File: src/rtl/imm_ext_pkg.sv
// Shared types for the decode-stage immediate extender: format codes and entry layout.
// Latency: none (types and constants only).
// Backpressure: not applicable.
package imm_ext_pkg;

    // Immediate format select. Codes 6 and 7 are illegal and flagged as fmt_err.
    typedef enum logic [2:0] {
        FMT_I = 3'd0,
        FMT_S = 3'd1,
        FMT_B = 3'd2,
        FMT_J = 3'd3,
        FMT_U = 3'd4,
        FMT_Z = 3'd5
    } imm_fmt_t;

    localparam int ERR_CNT_W = 8;

    // Widest supported entry. Pipelines sized for a narrower XLEN/TAG_W
    // declare their own entry type with the same field order.
    localparam int IMM_W_MAX = 64;
    localparam int TAG_W_MAX = 8;

    typedef struct packed {
        logic [IMM_W_MAX-1:0] imm;
        logic                 fmt_err;
        logic [TAG_W_MAX-1:0] tag;
    } imm_entry_t;

endpackage

File: src/rtl/imm_pipe_slot.sv
// One elastic register stage carrying a valid bit and an opaque entry.
// Latency: 1 cycle per slot.
// Backpressure: loads whenever empty or when the downstream stage advances; holds otherwise.
module imm_pipe_slot
    import imm_ext_pkg::*;
#(
    parameter type entry_t = imm_entry_t
) (
    input  logic   clk,
    input  logic   rst,
    input  logic   flush,
    input  logic   up_vld,
    input  entry_t up_dat,
    input  logic   dn_adv,
    output logic   vld,
    output entry_t dat,
    output logic   adv
);

    // The slot can take a new entry when it is empty or its entry is moving on.
    assign adv = !vld || dn_adv;

    // Stage register: reset beats flush, flush only drops the valid bit.
    always_ff @(posedge clk) begin
        if (rst) begin
            vld <= 1'b0;
            dat <= '0;
        end else if (flush) begin
            vld <= 1'b0;
        end else if (adv) begin
            vld <= up_vld;
            dat <= up_dat;
        end
    end

endmodule

File: src/rtl/imm_ext_pipe.sv
// Pipelined I/S/B/J/U/Z immediate extender with pass-through tag and illegal-format counter.
// Latency: STAGES cycles (1..4), one entry per cycle when out_ready stays high.
// Backpressure: valid/ready; stalls hold every stage, in_ready drops once all stages are full.
// Optional flush port enabled by defining IMMEXT_FLUSH_EN.
module imm_ext_pipe
    import imm_ext_pkg::*;
#(
    parameter int XLEN   = 32,
    parameter int STAGES = 2,
    parameter int TAG_W  = 5
) (
    input  logic                 clk,
    input  logic                 rst,
    input  logic                 in_valid,
    output logic                 in_ready,
    input  logic [24:0]          in_imm,
    input  logic [2:0]           in_imm_src,
    input  logic [TAG_W-1:0]     in_tag,
`ifdef IMMEXT_FLUSH_EN
    input  logic                 flush,
`endif
    output logic                 out_valid,
    input  logic                 out_ready,
    output logic [XLEN-1:0]      out_imm,
    output logic                 out_fmt_err,
    output logic [TAG_W-1:0]     out_tag,
    output logic [ERR_CNT_W-1:0] err_cnt
);

    // Entry layout sized for this instance; same field order as imm_entry_t.
    typedef struct packed {
        logic [XLEN-1:0]  imm;
        logic             fmt_err;
        logic [TAG_W-1:0] tag;
    } entry_t;

    logic             flush_req;
    logic [XLEN-1:0]  ext_imm;
    logic             ext_err;
    logic [5:0]       shamt;
    logic [STAGES:0]  adv;
    logic [STAGES:0]  stg_vld;
    entry_t           stg_dat [STAGES+1];

`ifdef IMMEXT_FLUSH_EN
    assign flush_req = flush;
`else
    assign flush_req = 1'b0;
`endif

    // Shift amounts are 5 bits wide on RV32 and 6 bits on RV64.
    assign shamt = {(XLEN == 64) ? in_imm[18] : 1'b0, in_imm[17:13]};

    // Extend the raw instruction bits [31:7] according to the selected format.
    always_comb begin
        ext_imm = '0;
        ext_err = 1'b0;
        case (in_imm_src)
            FMT_I:   ext_imm = XLEN'($signed(in_imm[24:13]));
            FMT_S:   ext_imm = XLEN'($signed({in_imm[24:18], in_imm[4:0]}));
            FMT_B:   ext_imm = XLEN'($signed({in_imm[24], in_imm[0], in_imm[23:18],
                                              in_imm[4:1], 1'b0}));
            FMT_J:   ext_imm = XLEN'($signed({in_imm[24], in_imm[12:5], in_imm[13],
                                              in_imm[23:14], 1'b0}));
            FMT_U:   ext_imm = XLEN'($signed({in_imm[24:5], 12'b0}));
            FMT_Z:   ext_imm = XLEN'(shamt);
            default: ext_err = 1'b1;
        endcase
    end

    // Stage 0 is fed straight from the inputs; nothing enters during a flush.
    assign stg_vld[0]         = in_valid && !flush_req;
    assign stg_dat[0].imm     = ext_imm;
    assign stg_dat[0].fmt_err = ext_err;
    assign stg_dat[0].tag     = in_tag;
    assign adv[STAGES]        = out_ready;
    assign in_ready           = adv[0] && !flush_req;

    genvar k;
    for (k = 0; k < STAGES; k++) begin : g_stage
        imm_pipe_slot #(
            .entry_t (entry_t)
        ) u_slot (
            .clk    (clk),
            .rst    (rst),
            .flush  (flush_req),
            .up_vld (stg_vld[k]),
            .up_dat (stg_dat[k]),
            .dn_adv (adv[k+1]),
            .vld    (stg_vld[k+1]),
            .dat    (stg_dat[k+1]),
            .adv    (adv[k])
        );
    end

    assign out_valid   = stg_vld[STAGES];
    assign out_imm     = stg_dat[STAGES].imm;
    assign out_fmt_err = stg_dat[STAGES].fmt_err;
    assign out_tag     = stg_dat[STAGES].tag;

    // Count illegal-format entries as they are captured, saturating at all-ones.
    always_ff @(posedge clk) begin
        if (rst) begin
            err_cnt <= '0;
        end else if (in_valid && in_ready && ext_err && (err_cnt != '1)) begin
            err_cnt <= err_cnt + ERR_CNT_W'(1);
        end
    end

endmodule

File: config.mk
export PLATFORM = asap7
export DESIGN_NAME = imm_ext_pipe
export DESIGN_NICKNAME = d
export VERILOG_FILES = /design/src/rtl/imm_ext_pkg.sv /design/src/rtl/imm_pipe_slot.sv /design/src/rtl/imm_ext_pipe.sv
export SDC_FILE = /design/constraint.sdc
export NUM_CORES = 1
export LEC_CHECK = 0
export BUFFER_PORTS_ARGS = -buffer_cell BUFx2_ASAP7_75t_R
export CAP_MARGIN = 10
export CORE_MARGIN = 2
export CORE_UTILIZATION = 48
export CORNER = TC
export CTS_BUF_LIST = BUFx16f_ASAP7_75t_R
export CTS_CLUSTER_DIAMETER = 20
export DETAILED_ROUTE_END_ITERATION = 8
export GPL_ROUTABILITY_DRIVEN = 0
export HOLD_SLACK_MARGIN = 2.0
export PLACE_DENSITY = 0.78
export SLEW_MARGIN = 40
export SYNTH_ARGS = -nofsm -noshare
export SYNTH_HDL_FRONTEND = slang
export SYNTH_SLANG_ARGS = --single-unit
File: constraint.sdc
# times in ps, capacitances in fF
create_clock -name clk -period 390 [get_ports clk]
set_input_delay 97.5 -clock clk [delete_from_list [all_inputs] [get_ports clk]]
set_output_delay 97.5 -clock clk [all_outputs]
set_load 10 [all_outputs]
==> impl_metrics.sql, run 1 <==
INSERT INTO impl_metrics (metric_group, metric, value, unit) VALUES
('status', 'run_status', 'finished clean', ''),
('sta', 'worst_clock_skew', '3.627', 'ps'),
('clock_network', 'cts.root.buffer_cell', 'BUFx16f_ASAP7_75t_R', ''),
('global_route', 'grt_first_pass_wirelength', '1.711', 'mm'),
('pwr', 'power_switching_share', '25.48', '%'),
('pwr', 'ir_worst_vdd', '0.005570', 'V'),
('final_layout', 'layout.filler_cells', '585', ''),
('min_path', 'min-delay-path-class', 'reg -> reg', ''),
('setup_path', 'end_kind', 'output port', ''),
('sta', 'maxClockFrequency', '3308', 'MHz'),
('clock_network', 'post_cts_hold_buffer_count', '0', ''),
('setup_path', 'crit-reg2reg-capture', 'err_cnt[1]', ''),
('sta', 'min_period_over_period', '77.51', '%'),
('pwr', 'clock_power_share', '40.7', '%'),
('die', 'dieArea', '213.0', 'um2'),
('clock_network', 'clk-insertion-delay-late', '47', 'ps'),
('setup_path', 'r2r_setup_slack', '121', 'ps'),
('logic_synthesis', 'ys_ff_latch', '86', ''),
('pwr', 'comb_power_share', '14.1', '%'),
('min_path', 'hold-path-cell-count', '1', ''),
('routing', 'routedWlPerCell', '1.953', 'um'),
('final_layout', 'finish.utilization', '59.28', '%'),
('die', 'die_h', '14.60', 'um'),
('setup_path', 'cp.buffers_inverters', '2', ''),
('sta', 'final.hold.worst_slack', '57.12', 'ps'),
('pwr', 'leakagePower', '57.76', 'nW'),
('routing', 'drtPass1Iterations', '4', ''),
('logic_synthesis', 'synth_cell_types', '27', ''),
('final_layout', 'post_route_cells_drive_above_1_share', '40.47', '%'),
('final_layout', 'antennaDiodeCount', '0', ''),
('final_layout', 'layoutNonFillerInstCount', '548', ''),
('clock_network', 'clk_pin_slew', '11', 'ps'),
('setup_path', 'critical_path.reg2reg.startpoint', 'g_stage[1].u_slot.vld', ''),
('setup_path', 'critical_path_peak_fanout', '4', ''),
('setup_path', 'worst-endpoint-arrival', '205', 'ps'),
('sta', 'grt_setup_unrepaired', 'no', ''),
('clock_network', 'cts_post_setup_buffers_inserted', '0', ''),
('setup_path', 'timing.critical_path.slowest_cell_delay', '67', 'ps'),
('sta', 'setup_violating_endpoint_count_in_the_final_report', '0', ''),
('pwr', 'power.share.sequential', '45.2', '%'),
('clock_network', 'numClockSinks', '86', ''),
('min_path', 'hold_path_end', 'err_cnt[7]', ''),
('sta', 'worst_slew_margin_rel', '65.66', '%'),
('flow_run', 'drv.max_cap_violation_count', '0', ''),
('final_layout', 'total_area_of_multi_input_combinational_cells', '23.61', 'um2'),
('routing', 'drt-initial-drc-count', '118', ''),
('pwr', 'report.power.total', '0.0006387', 'W'),
('die', 'num_rows', '38', ''),
('min_path', 'hold_path_startpoint', 'err_cnt[7]', ''),
('global_route', 'first_global_vias', '3432', ''),
('routing', 'route.detailed.drc', '0', ''),
('clock_network', 'tritoncts_clock_tree', 'built', ''),
('sta', 'totalNegativeSetupSlack', '0', 'ps'),
('die', 'ioPinCount', '85', ''),
('die', 'floorplan.initialDensity', '49.88', '%'),
('setup_path', 'crit_path_category', 'reg -> out', ''),
('final_layout', 'final-seq-area', '25.08', 'um2'),
('sta', 'fin_crit', '302.3', 'ps'),
('sta', 'tightest_slew', '109.9', 'ps'),
('logic_synthesis', 'postSynthCellCount', '397', ''),
('clock_network', 'cts-buffers-inserted', '9', ''),
('pwr', 'cell_internal_pwr', '0.0004759', 'W'),
('setup_path', 'worst_r2r_path_depth', '6', ''),
('routing', 'avgViaCountPerCell', '6.655', ''),
('pwr', 'cellPowerDensity', '9972', 'nW/um2'),
('die', 'die_width', '14.60', 'um'),
('logic_synthesis', 'syn-mean-instance-area', '0.1357', 'um2'),
('logic_synthesis', 'seq_area_frac_synth', '46.54', '%'),
('logic_synthesis', 'syn-cell-area', '53.89', 'um2'),
('setup_path', 'crit_chain', 'NOR3x1, INVx1, BUFx2', ''),
('logic_synthesis', 'synth-async-reset-ratio', '0', '%');
==> synthesized netlist by cell type, types with 2 or more instances <==
cell,number,area share [%]
NAND2x1_ASAP7_75t_R,65,11
AO221x1_ASAP7_75t_R,4,1.1
INVx1_ASAP7_75t_R,61,5.0
AND2x2_ASAP7_75t_R,2,0.32
AND4x1_ASAP7_75t_R,2,0.38
AND3x1_ASAP7_75t_R,15,2.4
OR2x2_ASAP7_75t_R,2,0.32
AO21x1_ASAP7_75t_R,2,0.32
AOI221x1_ASAP7_75t_R,13,4.9
AOI21x1_ASAP7_75t_R,4,0.87
DFFHQNx1_ASAP7_75t_R,86,47
BUFx2_ASAP7_75t_R,26,3.5
OAI21x1_ASAP7_75t_R,5,1.1
OA21x2_ASAP7_75t_R,19,3.6
OR4x1_ASAP7_75t_R,4,0.76
NOR2x1_ASAP7_75t_R,10,1.6
XNOR2x2_ASAP7_75t_R,2,0.60
AND3x2_ASAP7_75t_R,2,0.38
BUFx6f_ASAP7_75t_R,2,0.54
OA211x2_ASAP7_75t_R,58,13
BUFx3_ASAP7_75t_R,2,0.32
OR3x1_ASAP7_75t_R,6,0.97
==> state kept, by name (all words and copies together), names as in the netlist <==
name / cells
g_stage.u_slot.dat: 76
err_cnt: 8
g_stage.u_slot.vld: 2
==> logic make-up (layout without fill, tap and decap cells) <==
kind of cell,Yosys count,in the layout,share of synthesized area [%]
simple gates,110,110,18.26
compound gates,106,106,24.65
xor+xnor,3,3,0.8929
buf+inv,92,167,9.659
flops,86,86,46.54
==> cells in the final DEF, fill, tap and decap left out <==
| cell | netlist | final |
|---|---|---|
| OR2x2_ASAP7_75t_R | 2 | 2 |
| AND3x2_ASAP7_75t_R | 2 | 2 |
| AND2x2_ASAP7_75t_R | 2 | 2 |
| BUFx12_ASAP7_75t_R | 0 | 1 |
| BUFx2_ASAP7_75t_R | 26 | 84 |
| OR5x1_ASAP7_75t_R | 1 | 1 |
| OR3x1_ASAP7_75t_R | 6 | 6 |
| BUFx12f_ASAP7_75t_R | 0 | 1 |
| BUFx16f_ASAP7_75t_R | 0 | 9 |
| AO32x1_ASAP7_75t_R | 1 | 1 |
| OAI21x1_ASAP7_75t_R | 5 | 5 |
| DFFHQNx1_ASAP7_75t_R | 86 | 86 |
| AO221x1_ASAP7_75t_R | 4 | 4 |
| NAND2x1_ASAP7_75t_R | 65 | 65 |
| AND4x1_ASAP7_75t_R | 2 | 2 |
| OA211x2_ASAP7_75t_R | 58 | 58 |
| XOR2x2_ASAP7_75t_R | 1 | 1 |
| AND3x1_ASAP7_75t_R | 15 | 15 |
| AOI221x1_ASAP7_75t_R | 13 | 13 |
| AOI21x1_ASAP7_75t_R | 4 | 4 |
| BUFx6f_ASAP7_75t_R | 2 | 3 |
| AO21x1_ASAP7_75t_R | 2 | 2 |
| OR4x1_ASAP7_75t_R | 4 | 4 |
| INVx1_ASAP7_75t_R | 61 | 62 |
| OA21x2_ASAP7_75t_R | 19 | 19 |
| INVx2_ASAP7_75t_R | 0 | 4 |
| NOR2x1_ASAP7_75t_R | 10 | 10 |
| NOR3x1_ASAP7_75t_R | 1 | 1 |
| BUFx3_ASAP7_75t_R | 2 | 3 |
| XNOR2x2_ASAP7_75t_R | 2 | 2 |
==> worst reg2reg max path: stages, from the launching register on <==
cell,delay (ps)
DFFHQNx1_ASAP7_75t_R,67
NOR3x1_ASAP7_75t_R,31
INVx1_ASAP7_75t_R,19
BUFx3_ASAP7_75t_R,44
OA211x2_ASAP7_75t_R,48
AND3x1_ASAP7_75t_R,27
OA21x2_ASAP7_75t_R,21
==> worst max path at each step <==
| stage | startpoint | endpoint | slack (ps) | cells after the start |
|---|---|---|---|---|
| 2_1_floorplan | out_ready | in_ready | 96 | 3 |
| 3_3_place_gp | rst | g_stage[0].u_slot.dat[3] | 56 | 3 |
| 3_5_place_dp | out_ready | err_cnt[0] | 68 | 7 |
| 4_1_cts | g_stage[1].u_slot.vld | in_ready | 86 | 3 |
| 5_1_grt | g_stage[1].u_slot.vld | in_ready | 80 | 3 |
| 6_report | g_stage[1].u_slot.vld | in_ready | 88 | 3 |
==> metal layers <==
layer  vias up  GRT usage (%)  routed length, um
M1        1483              -                  -
M2        1919          13.22                428
M3         178          10.93                462
M4          67          2.351                 87
M5           0          3.939                 92
M6           0              0                  0
M7           -              0                  0
==> stage by stage <==
stage               cell area (um2)  setup slack, ps
floorplan                     53.89            96.48
finish                        64.05            87.69
global placement              60.40            55.85
global route                  64.05            79.57
CTS                           64.05            86.31
detailed placement            60.90            68.41
==> power groups by stage <==
stage	Clock, W	Sequential (W)	Combinational, W
final	0.000260	0.000288	0.0000902
after floorplan	0	0.000294	0.0000710
after global placement	0	0.000294	0.0000884
after global routing	0.000272	0.000289	0.0000942
after detailed placement	0	0.000294	0.0000905
after CTS	0.000263	0.000289	0.0000907
==> cell type report <==
cell class | count | share of cell area (%)
Timing Repair Buffer | 92 | 11.43
Inverter | 61 | 4.188
Multi-Input combinational cell | 219 | 36.85
Sequential cell | 86 | 39.15
Clock inverter | 5 | 0.4097
Tap cell | 76 | 3.460
Clock buffer | 9 | 4.507
Power figures use the tool's default switching activity.
==> inputs of run 2 (changes only) <==
- PLACE_DENSITY: 0.78 -> 0.81
- clock period: 390 -> 260 ps (I/O delays scaled with it)
==> run 2 against run 1 <==
Effect of this change:
- setup slack lost 81 ps
- non-clock buffer count grew 14
- combinational power grew 54%
- power grew 67%
- global-route usage grew 0.14 points
- sequential power grew 50%
==> impl_metrics.sql, run 2 (synthesis gave the netlist of run 1 again) <==
INSERT INTO impl_metrics (metric_group, metric, value, unit) VALUES
('status', 'run_status', 'finished clean', ''),
('clock_network', 'tritoncts_clock_tree', 'built', ''),
('global_route', 'grt.m3_usage', '11.76', '%'),
('pwr', 'ir_worst_vdd', '0.007850', 'V'),
('clock_network', 'cts_max_path_buffers', '2', ''),
('routing', 'final_antenna_net_count', '0', ''),
('setup_path', 'critical_path_peak_fanout', '4', ''),
('sta', 'fin_crit', '253.2', 'ps'),
('sta', 'min_period_over_period', '97.39', '%'),
('final_layout', 'number_of_flip_flops_under_the_largest_register_name', '76', ''),
('clock_network', 'numClockSinks', '86', ''),
('clock_network', 'clk-insertion-delay-late', '49', 'ps'),
('die', 'floorplan.initialDensity', '49.88', '%'),
('min_path', 'min-delay-path-class', 'in -> reg', ''),
('min_path', 'hold_path_startpoint', 'in_valid', ''),
('setup_path', 'r2r_setup_slack', '8', 'ps'),
('clock_network', 'clk_pin_slew', '14', 'ps'),
('sta', 'grt_setup_unrepaired', 'no', ''),
('min_path', 'hold-path-cell-count', '2', ''),
('sta', 'maxClockFrequency', '3949', 'MHz'),
('setup_path', 'launching_instance_or_port_of_the_critical_path', 'err_cnt[0]', ''),
('final_layout', 'top_regs', 'g_stage.u_slot.dat x76, err_cnt x8, g_stage.u_slot.vld x2', ''),
('sta', 'setup_violating_endpoint_count_in_the_final_report', '0', ''),
('final_layout', 'finish.utilization', '61.63', '%'),
('global_route', 'global_route.overflow_total', '0', ''),
('setup_path', 'end_kind', 'output port', ''),
('routing', 'routedWlPerCell', '1.972', 'um'),
('global_route', 'grt_start_max_net_pins', '39', ''),
('routing', 'route.detailed.drc', '0', ''),
('final_layout', 'layout.filler_cells', '536', ''),
('setup_path', 'crit_required', '195', 'ps'),
('routing', 'avgViaCountPerCell', '6.787', ''),
('clock_network', 'post_cts_hold_buffer_count', '0', ''),
('global_route', 'gr-usage-m2', '13.40', '%'),
('setup_path', 'crit-reg2reg-capture', 'err_cnt[6]', ''),
('die', 'die_h', '14.60', 'um'),
('sta', 'tightest_slew', '87.98', 'ps'),
('sta', 'worst_clock_skew', '5.046', 'ps'),
('sta', 'totalNegativeSetupSlack', '0', 'ps'),
('routing', 'drtPass1Iterations', '3', ''),
('die', 'coreArea', '108.0', 'um2'),
('pwr', 'leakagePower', '62.17', 'nW'),
('global_route', 'grt.total_usage', '6.290', '%'),
('setup_path', 'critical_path.reg2reg.startpoint', 'g_stage[0].u_slot.vld', ''),
('place', 'buffer_ports.inserted', '84', ''),
('routing', 'vias', '3821', ''),
('setup_path', 'crit_path_category', 'reg -> out', ''),
('routing', 'drt-initial-drc-count', '154', ''),
('place', 'place.detailed.hpwl', '836.4', 'um'),
('die', 'dieArea', '213.0', 'um2'),
('global_route', 'grt.busiest_layer', 'M2', ''),
('global_route', 'first_global_vias', '3560', ''),
('final_layout', 'nets', '520', ''),
('final_layout', 'post_route_cells_drive_above_1_share', '42.92', '%'),
('clock_network', 'cts.root.buffer_cell', 'BUFx16f_ASAP7_75t_R', ''),
('routing', 'postRouteWirelength', '1.110', 'mm'),
('sta', 'finalHoldViolations', '0', ''),
('final_layout', 'largest-register', 'g_stage.u_slot.dat', ''),
('final_layout', 'mostFrequentLayoutCell', 'DFFHQNx1_ASAP7_75t_R', ''),
('sta', 'worst_slew_margin_rel', '72.51', '%'),
('clock_network', 'htreeDepth', '3', ''),
('clock_network', 'cts-buffers-inserted', '9', ''),
('die', 'ioPinCount', '85', ''),
('sta', 'maxSlewViolCount', '0', ''),
('final_layout', 'layout.cells.most_common_list', '86 x DFFHQNx1_ASAP7_75t_R, 82 x BUFx2_ASAP7_75t_R, 65 x NAND2x1_ASAP7_75t_R', ''),
('global_route', 'grt_first_pass_wirelength', '1.744', 'mm'),
('pwr', 'cellPowerDensity', '15980', 'nW/um2'),
('global_route', 'grt_util_m4', '2.777', '%'),
('flow_run', 'drv.max_cap_violation_count', '0', ''),
('final_layout', 'antennaDiodeCount', '0', ''),
('die', 'die_width', '14.60', 'um'),
('setup_path', 'worst_r2r_path_depth', '5', ''),
('min_path', 'hold_path_end', 'g_stage[0].u_slot.vld', ''),
('setup_path', 'critical_path_source_type', 'flop', ''),
('setup_path', 'worst-endpoint-arrival', '188', 'ps'),
('final_layout', 'syn_to_final_growth', '23.57', '%'),
('die', 'num_rows', '38', '');
==> run 2: worst max-delay path, cell delays in order, from the launching register on <==
cell                  delay [ps]
DFFHQNx1_ASAP7_75t_R          54
BUFx3_ASAP7_75t_R             27
INVx1_ASAP7_75t_R             20
BUFx3_ASAP7_75t_R             37
==> run 2: layout make-up <==
type,instances,area [um2],area share (%)
Timing Repair Buffer,106,8.631,12.96
Clock buffer,12,3.849,5.781
Tap cell,76,2.216,3.328
Sequential cell,86,25.08,37.66
Multi-Input combinational cell,219,23.61,35.45
Clock inverter,3,0.5103,0.7664
Inverter,61,2.697,4.051
==> run 2: repair_timing <==
item                       in CTS  in global routing
resized for setup               4                  0
setup buffers                   1                  1
pin swaps                       0                  1
cloned                          0                  0
setup endpoints to repair       2                  1
==> run 2: worst max path at each step <==
stage                 endpoint  slack (ps)  cells after the start
detailed placement  err_cnt[7]           4                      5
global route        err_cnt[0]           1                      3
global placement    err_cnt[7]           7                      5
floorplan           err_cnt[7]          16                      5
CTS                   in_ready           7                      3
finish              err_cnt[0]           7                      3
==> run 2: layer usage <==
layer	share of wire, %	wire [um]	vias up
M4	11	122	58
M5	6.6	73	0
M6	0	0	0
M3	45	497	238
M2	37	416	2013
M1	-	-	1512
M7	0	0	-
==> run 2: metrics by stage <==
stage	power (W)	hold WS (ps)	setup slack [ps]	cell area, um2	cells
after CTS	0.001068	43.62	6.501	66.50	562
final	0.001064	43.01	6.788	66.59	563
after floorplan	0.0005470	54.61	16.09	53.89	397
after global placement	0.0005790	57.13	7.154	61.98	546
after global routing	0.001086	43.72	1.399	66.59	563
after detailed placement	0.0005804	57.07	4.319	61.98	546
==> run 2: where the power goes <==
group | total [W] | internal, W | leakage (nW) | switching (W)
combinational | 0.000139 | 0.0000548 | 36.4 | 0.0000847
clock | 0.000493 | 0.000323 | 6.51 | 0.000171
sequential | 0.000431 | 0.000420 | 19.2 | 0.0000115
==> inputs of run 3 (changes only) <==
==> constraint.sdc (replaced) <==
# times in ps, capacitances in fF
create_clock -name clk -period 260 [get_ports clk]
set_input_delay 52 -clock clk [delete_from_list [all_inputs] [get_ports clk]]
set_output_delay 52 -clock clk [all_outputs]
set_load 10 [all_outputs]
==> run 3 against run 2 <==
Effect of this change:
- utilization decreased by 1.1 points
- non-clock buffer count is 4 lower
- via count shrank 1.9%
- sequential share of layout area up 0.65 points
- hold slack got worse by 10 ps
- largest cell class unchanged
==> impl_metrics.sql, run 3 (synthesis gave the netlist of run 1 again) <==
INSERT INTO impl_metrics (metric_group, metric, value, unit) VALUES
('sta', 'worst_slew_margin_rel', '74.24', '%'),
('setup_path', 'worst-endpoint-arrival', '198', 'ps'),
('final_layout', 'post_route_cells_drive_above_1_share', '42.56', '%'),
('routing', 'avgViaCountPerCell', '6.693', ''),
('routing', 'drt-initial-drc-count', '150', ''),
('final_layout', 'top_regs', 'g_stage.u_slot.dat x76, err_cnt x8, g_stage.u_slot.vld x2', ''),
('routing', 'final_antenna_net_count', '0', ''),
('setup_path', 'crit_required', '208', 'ps'),
('global_route', 'grt_util_m4', '2.629', '%'),
('final_layout', 'syn_to_final_growth', '21.45', '%'),
('die', 'coreArea', '108.0', 'um2'),
('global_route', 'grt.total_usage', '6.285', '%'),
('routing', 'route.detailed.drc', '0', ''),
('clock_network', 'cts-buffers-inserted', '9', ''),
('clock_network', 'numClockSinks', '86', ''),
('global_route', 'grt_start_max_net_pins', '49', ''),
('routing', 'postRouteWirelength', '1.093', 'mm'),
('setup_path', 'end_kind', 'output port', ''),
('clock_network', 'clk_pin_slew', '12', 'ps'),
('final_layout', 'largest-register', 'g_stage.u_slot.dat', ''),
('routing', 'drtPass1Iterations', '4', ''),
('global_route', 'grt_first_pass_wirelength', '1.733', 'mm'),
('die', 'num_rows', '38', ''),
('clock_network', 'cts_post_setup_buffers_inserted', '0', ''),
('final_layout', 'layout.cells.most_common_list', '86 x DFFHQNx1_ASAP7_75t_R, 83 x BUFx2_ASAP7_75t_R, 65 x NAND2x1_ASAP7_75t_R', ''),
('sta', 'totalNegativeSetupSlack', '0', 'ps'),
('sta', 'setup_violating_endpoint_count_in_the_final_report', '0', ''),
('place', 'buffer_ports.inserted', '84', ''),
('die', 'ioPinCount', '85', ''),
('place', 'numPlacedInstances', '544', ''),
('final_layout', 'number_of_flip_flops_under_the_largest_register_name', '76', ''),
('routing', 'routedWlPerCell', '1.952', 'um'),
('routing', 'm3_wirelength', '479', 'um'),
('clock_network', 'postCtsResizedCells', '3', ''),
('routing', 'vias', '3748', ''),
('sta', 'tightest_slew', '82.42', 'ps'),
('sta', 'maxSlewViolCount', '0', ''),
('global_route', 'global_route.overflow_total', '0', ''),
('final_layout', 'antennaDiodeCount', '0', ''),
('routing', 'dr_wl_m4', '101', 'um'),
('final_layout', 'layoutNonFillerInstCount', '560', ''),
('sta', 'finalHoldViolations', '0', ''),
('flow_run', 'drv.max_cap_violation_count', '0', ''),
('sta', 'fin_crit', '250.4', 'ps'),
('pwr', 'cellPowerDensity', '15380', 'nW/um2'),
('setup_path', 'cp.buffers_inverters', '2', ''),
('clock_network', 'clk-insertion-delay-late', '49', 'ps'),
('global_route', 'first_global_vias', '3471', ''),
('final_layout', 'nets', '516', ''),
('sta', 'grt_setup_unrepaired', 'no', ''),
('clock_network', 'tritoncts_clock_tree', 'built', ''),
('global_route', 'gr-usage-m2', '13.85', '%'),
('clock_network', 'cts.root.buffer_cell', 'BUFx16f_ASAP7_75t_R', ''),
('setup_path', 'critical_path.top_delay_family', 'flip-flops', ''),
('min_path', 'min-delay-path-class', 'in -> reg', ''),
('die', 'die_h', '14.60', 'um'),
('sta', 'maxClockFrequency', '3994', 'MHz'),
('clock_network', 'htreeDepth', '3', ''),
('setup_path', 'timing.critical_path.slowest_cell_delay', '66', 'ps'),
('setup_path', 'critical_path_source_type', 'flop', ''),
('pwr', 'report.power.total', '0.001007', 'W'),
('setup_path', 'cpMaxStageDelayCell', 'DFFHQNx1_ASAP7_75t_R', ''),
('clock_network', 'cts_max_path_buffers', '2', ''),
('status', 'run_status', 'finished clean', ''),
('setup_path', 'critical_path_peak_fanout', '4', ''),
('pwr', 'ir_worst_vdd', '0.007385', 'V'),
('place', 'place.detailed.hpwl', '816.2', 'um'),
('global_route', 'grt.busiest_layer', 'M2', ''),
('final_layout', 'mostFrequentLayoutCell', 'DFFHQNx1_ASAP7_75t_R', ''),
('die', 'dieArea', '213.0', 'um2'),
('sta', 'min_period_over_period', '96.30', '%'),
('setup_path', 'crit_path_category', 'reg -> out', ''),
('die', 'die_width', '14.60', 'um'),
('clock_network', 'post_cts_hold_buffer_count', '0', ''),
('global_route', 'grt.m3_usage', '11.21', '%'),
('sta', 'worst_clock_skew', '3.660', 'ps'),
('setup_path', 'crit_chain', 'NOR3x1, INVx2, BUFx4f', ''),
('pwr', 'leakagePower', '60.40', 'nW'),
('die', 'floorplan.initialDensity', '49.88', '%'),
('routing', 'route.layer.m2.wl', '442', 'um');
## run 3: cell count changes in the layout (fill, tap and decap cells not counted), sizes merged
cell	change
INV	+4
BUF	-6
CKINVDC	-1
## run 3: layer usage
metal  up-vias  share of wire [%]
M3         206                 44
M1        1505                  -
M5           0                6.4
M6           0                  0
M4          64                9.2
M2        1973                 40
M7           -                  0
## run 3: metrics by stage
step	setup slack, ps	hold slack, ps	utilization [%]	area [um2]
6_report	9.612	32.81	60.58	65.45
5_1_grt	0.2356	32.91	60.58	65.45
4_1_cts	9.091	32.20	60.58	65.45
3_5_place_dp	13.97	56.98	57.15	61.75
3_3_place_gp	17.59	57.06	57.15	61.75
2_1_floorplan	16.09	54.61	-	53.89
## run 3: worst register-to-register path: stages (launching register included)
cell and delay, ps:
DFFHQNx1_ASAP7_75t_R 66, NOR3x1_ASAP7_75t_R 30, OR5x1_ASAP7_75t_R 77, OR4x1_ASAP7_75t_R 46, AND3x2_ASAP7_75t_R 19
## run 3: worst paths after layout
| check | from | to | slack, ps | cells after the start |
|---|---|---|---|---|
| hold / removal | in_valid | g_stage[0].u_slot.vld | 33 | 2 |
| setup / recovery | g_stage[1].u_slot.vld | in_ready | 10 | 3 |
| setup reg to reg | g_stage[1].u_slot.vld | err_cnt[6] | 17 | 4 |
| hold reg to reg | err_cnt[7] | err_cnt[7] | 57 | 1 |
## run 3: where the power goes
group	internal (W)	total, W	leakage, nW	switching (W)
combinational	0.0000537	0.000138	35.6	0.0000841
clock	0.000272	0.000437	5.58	0.000166
sequential	0.000420	0.000432	19.2	0.0000116
total	0.000746	0.00101	60.4	0.000261
## run 3: area by class of cell
type | count | area, um2
clock inverters | 6 | 0.4374
repair buffers | 102 | 8.209
multi-input cells | 219 | 23.61
inverters | 61 | 2.697
flip-flops and latches | 86 | 25.08
clock buffers | 10 | 3.208
well taps | 76 | 2.216
fillers | 555 | 42.59
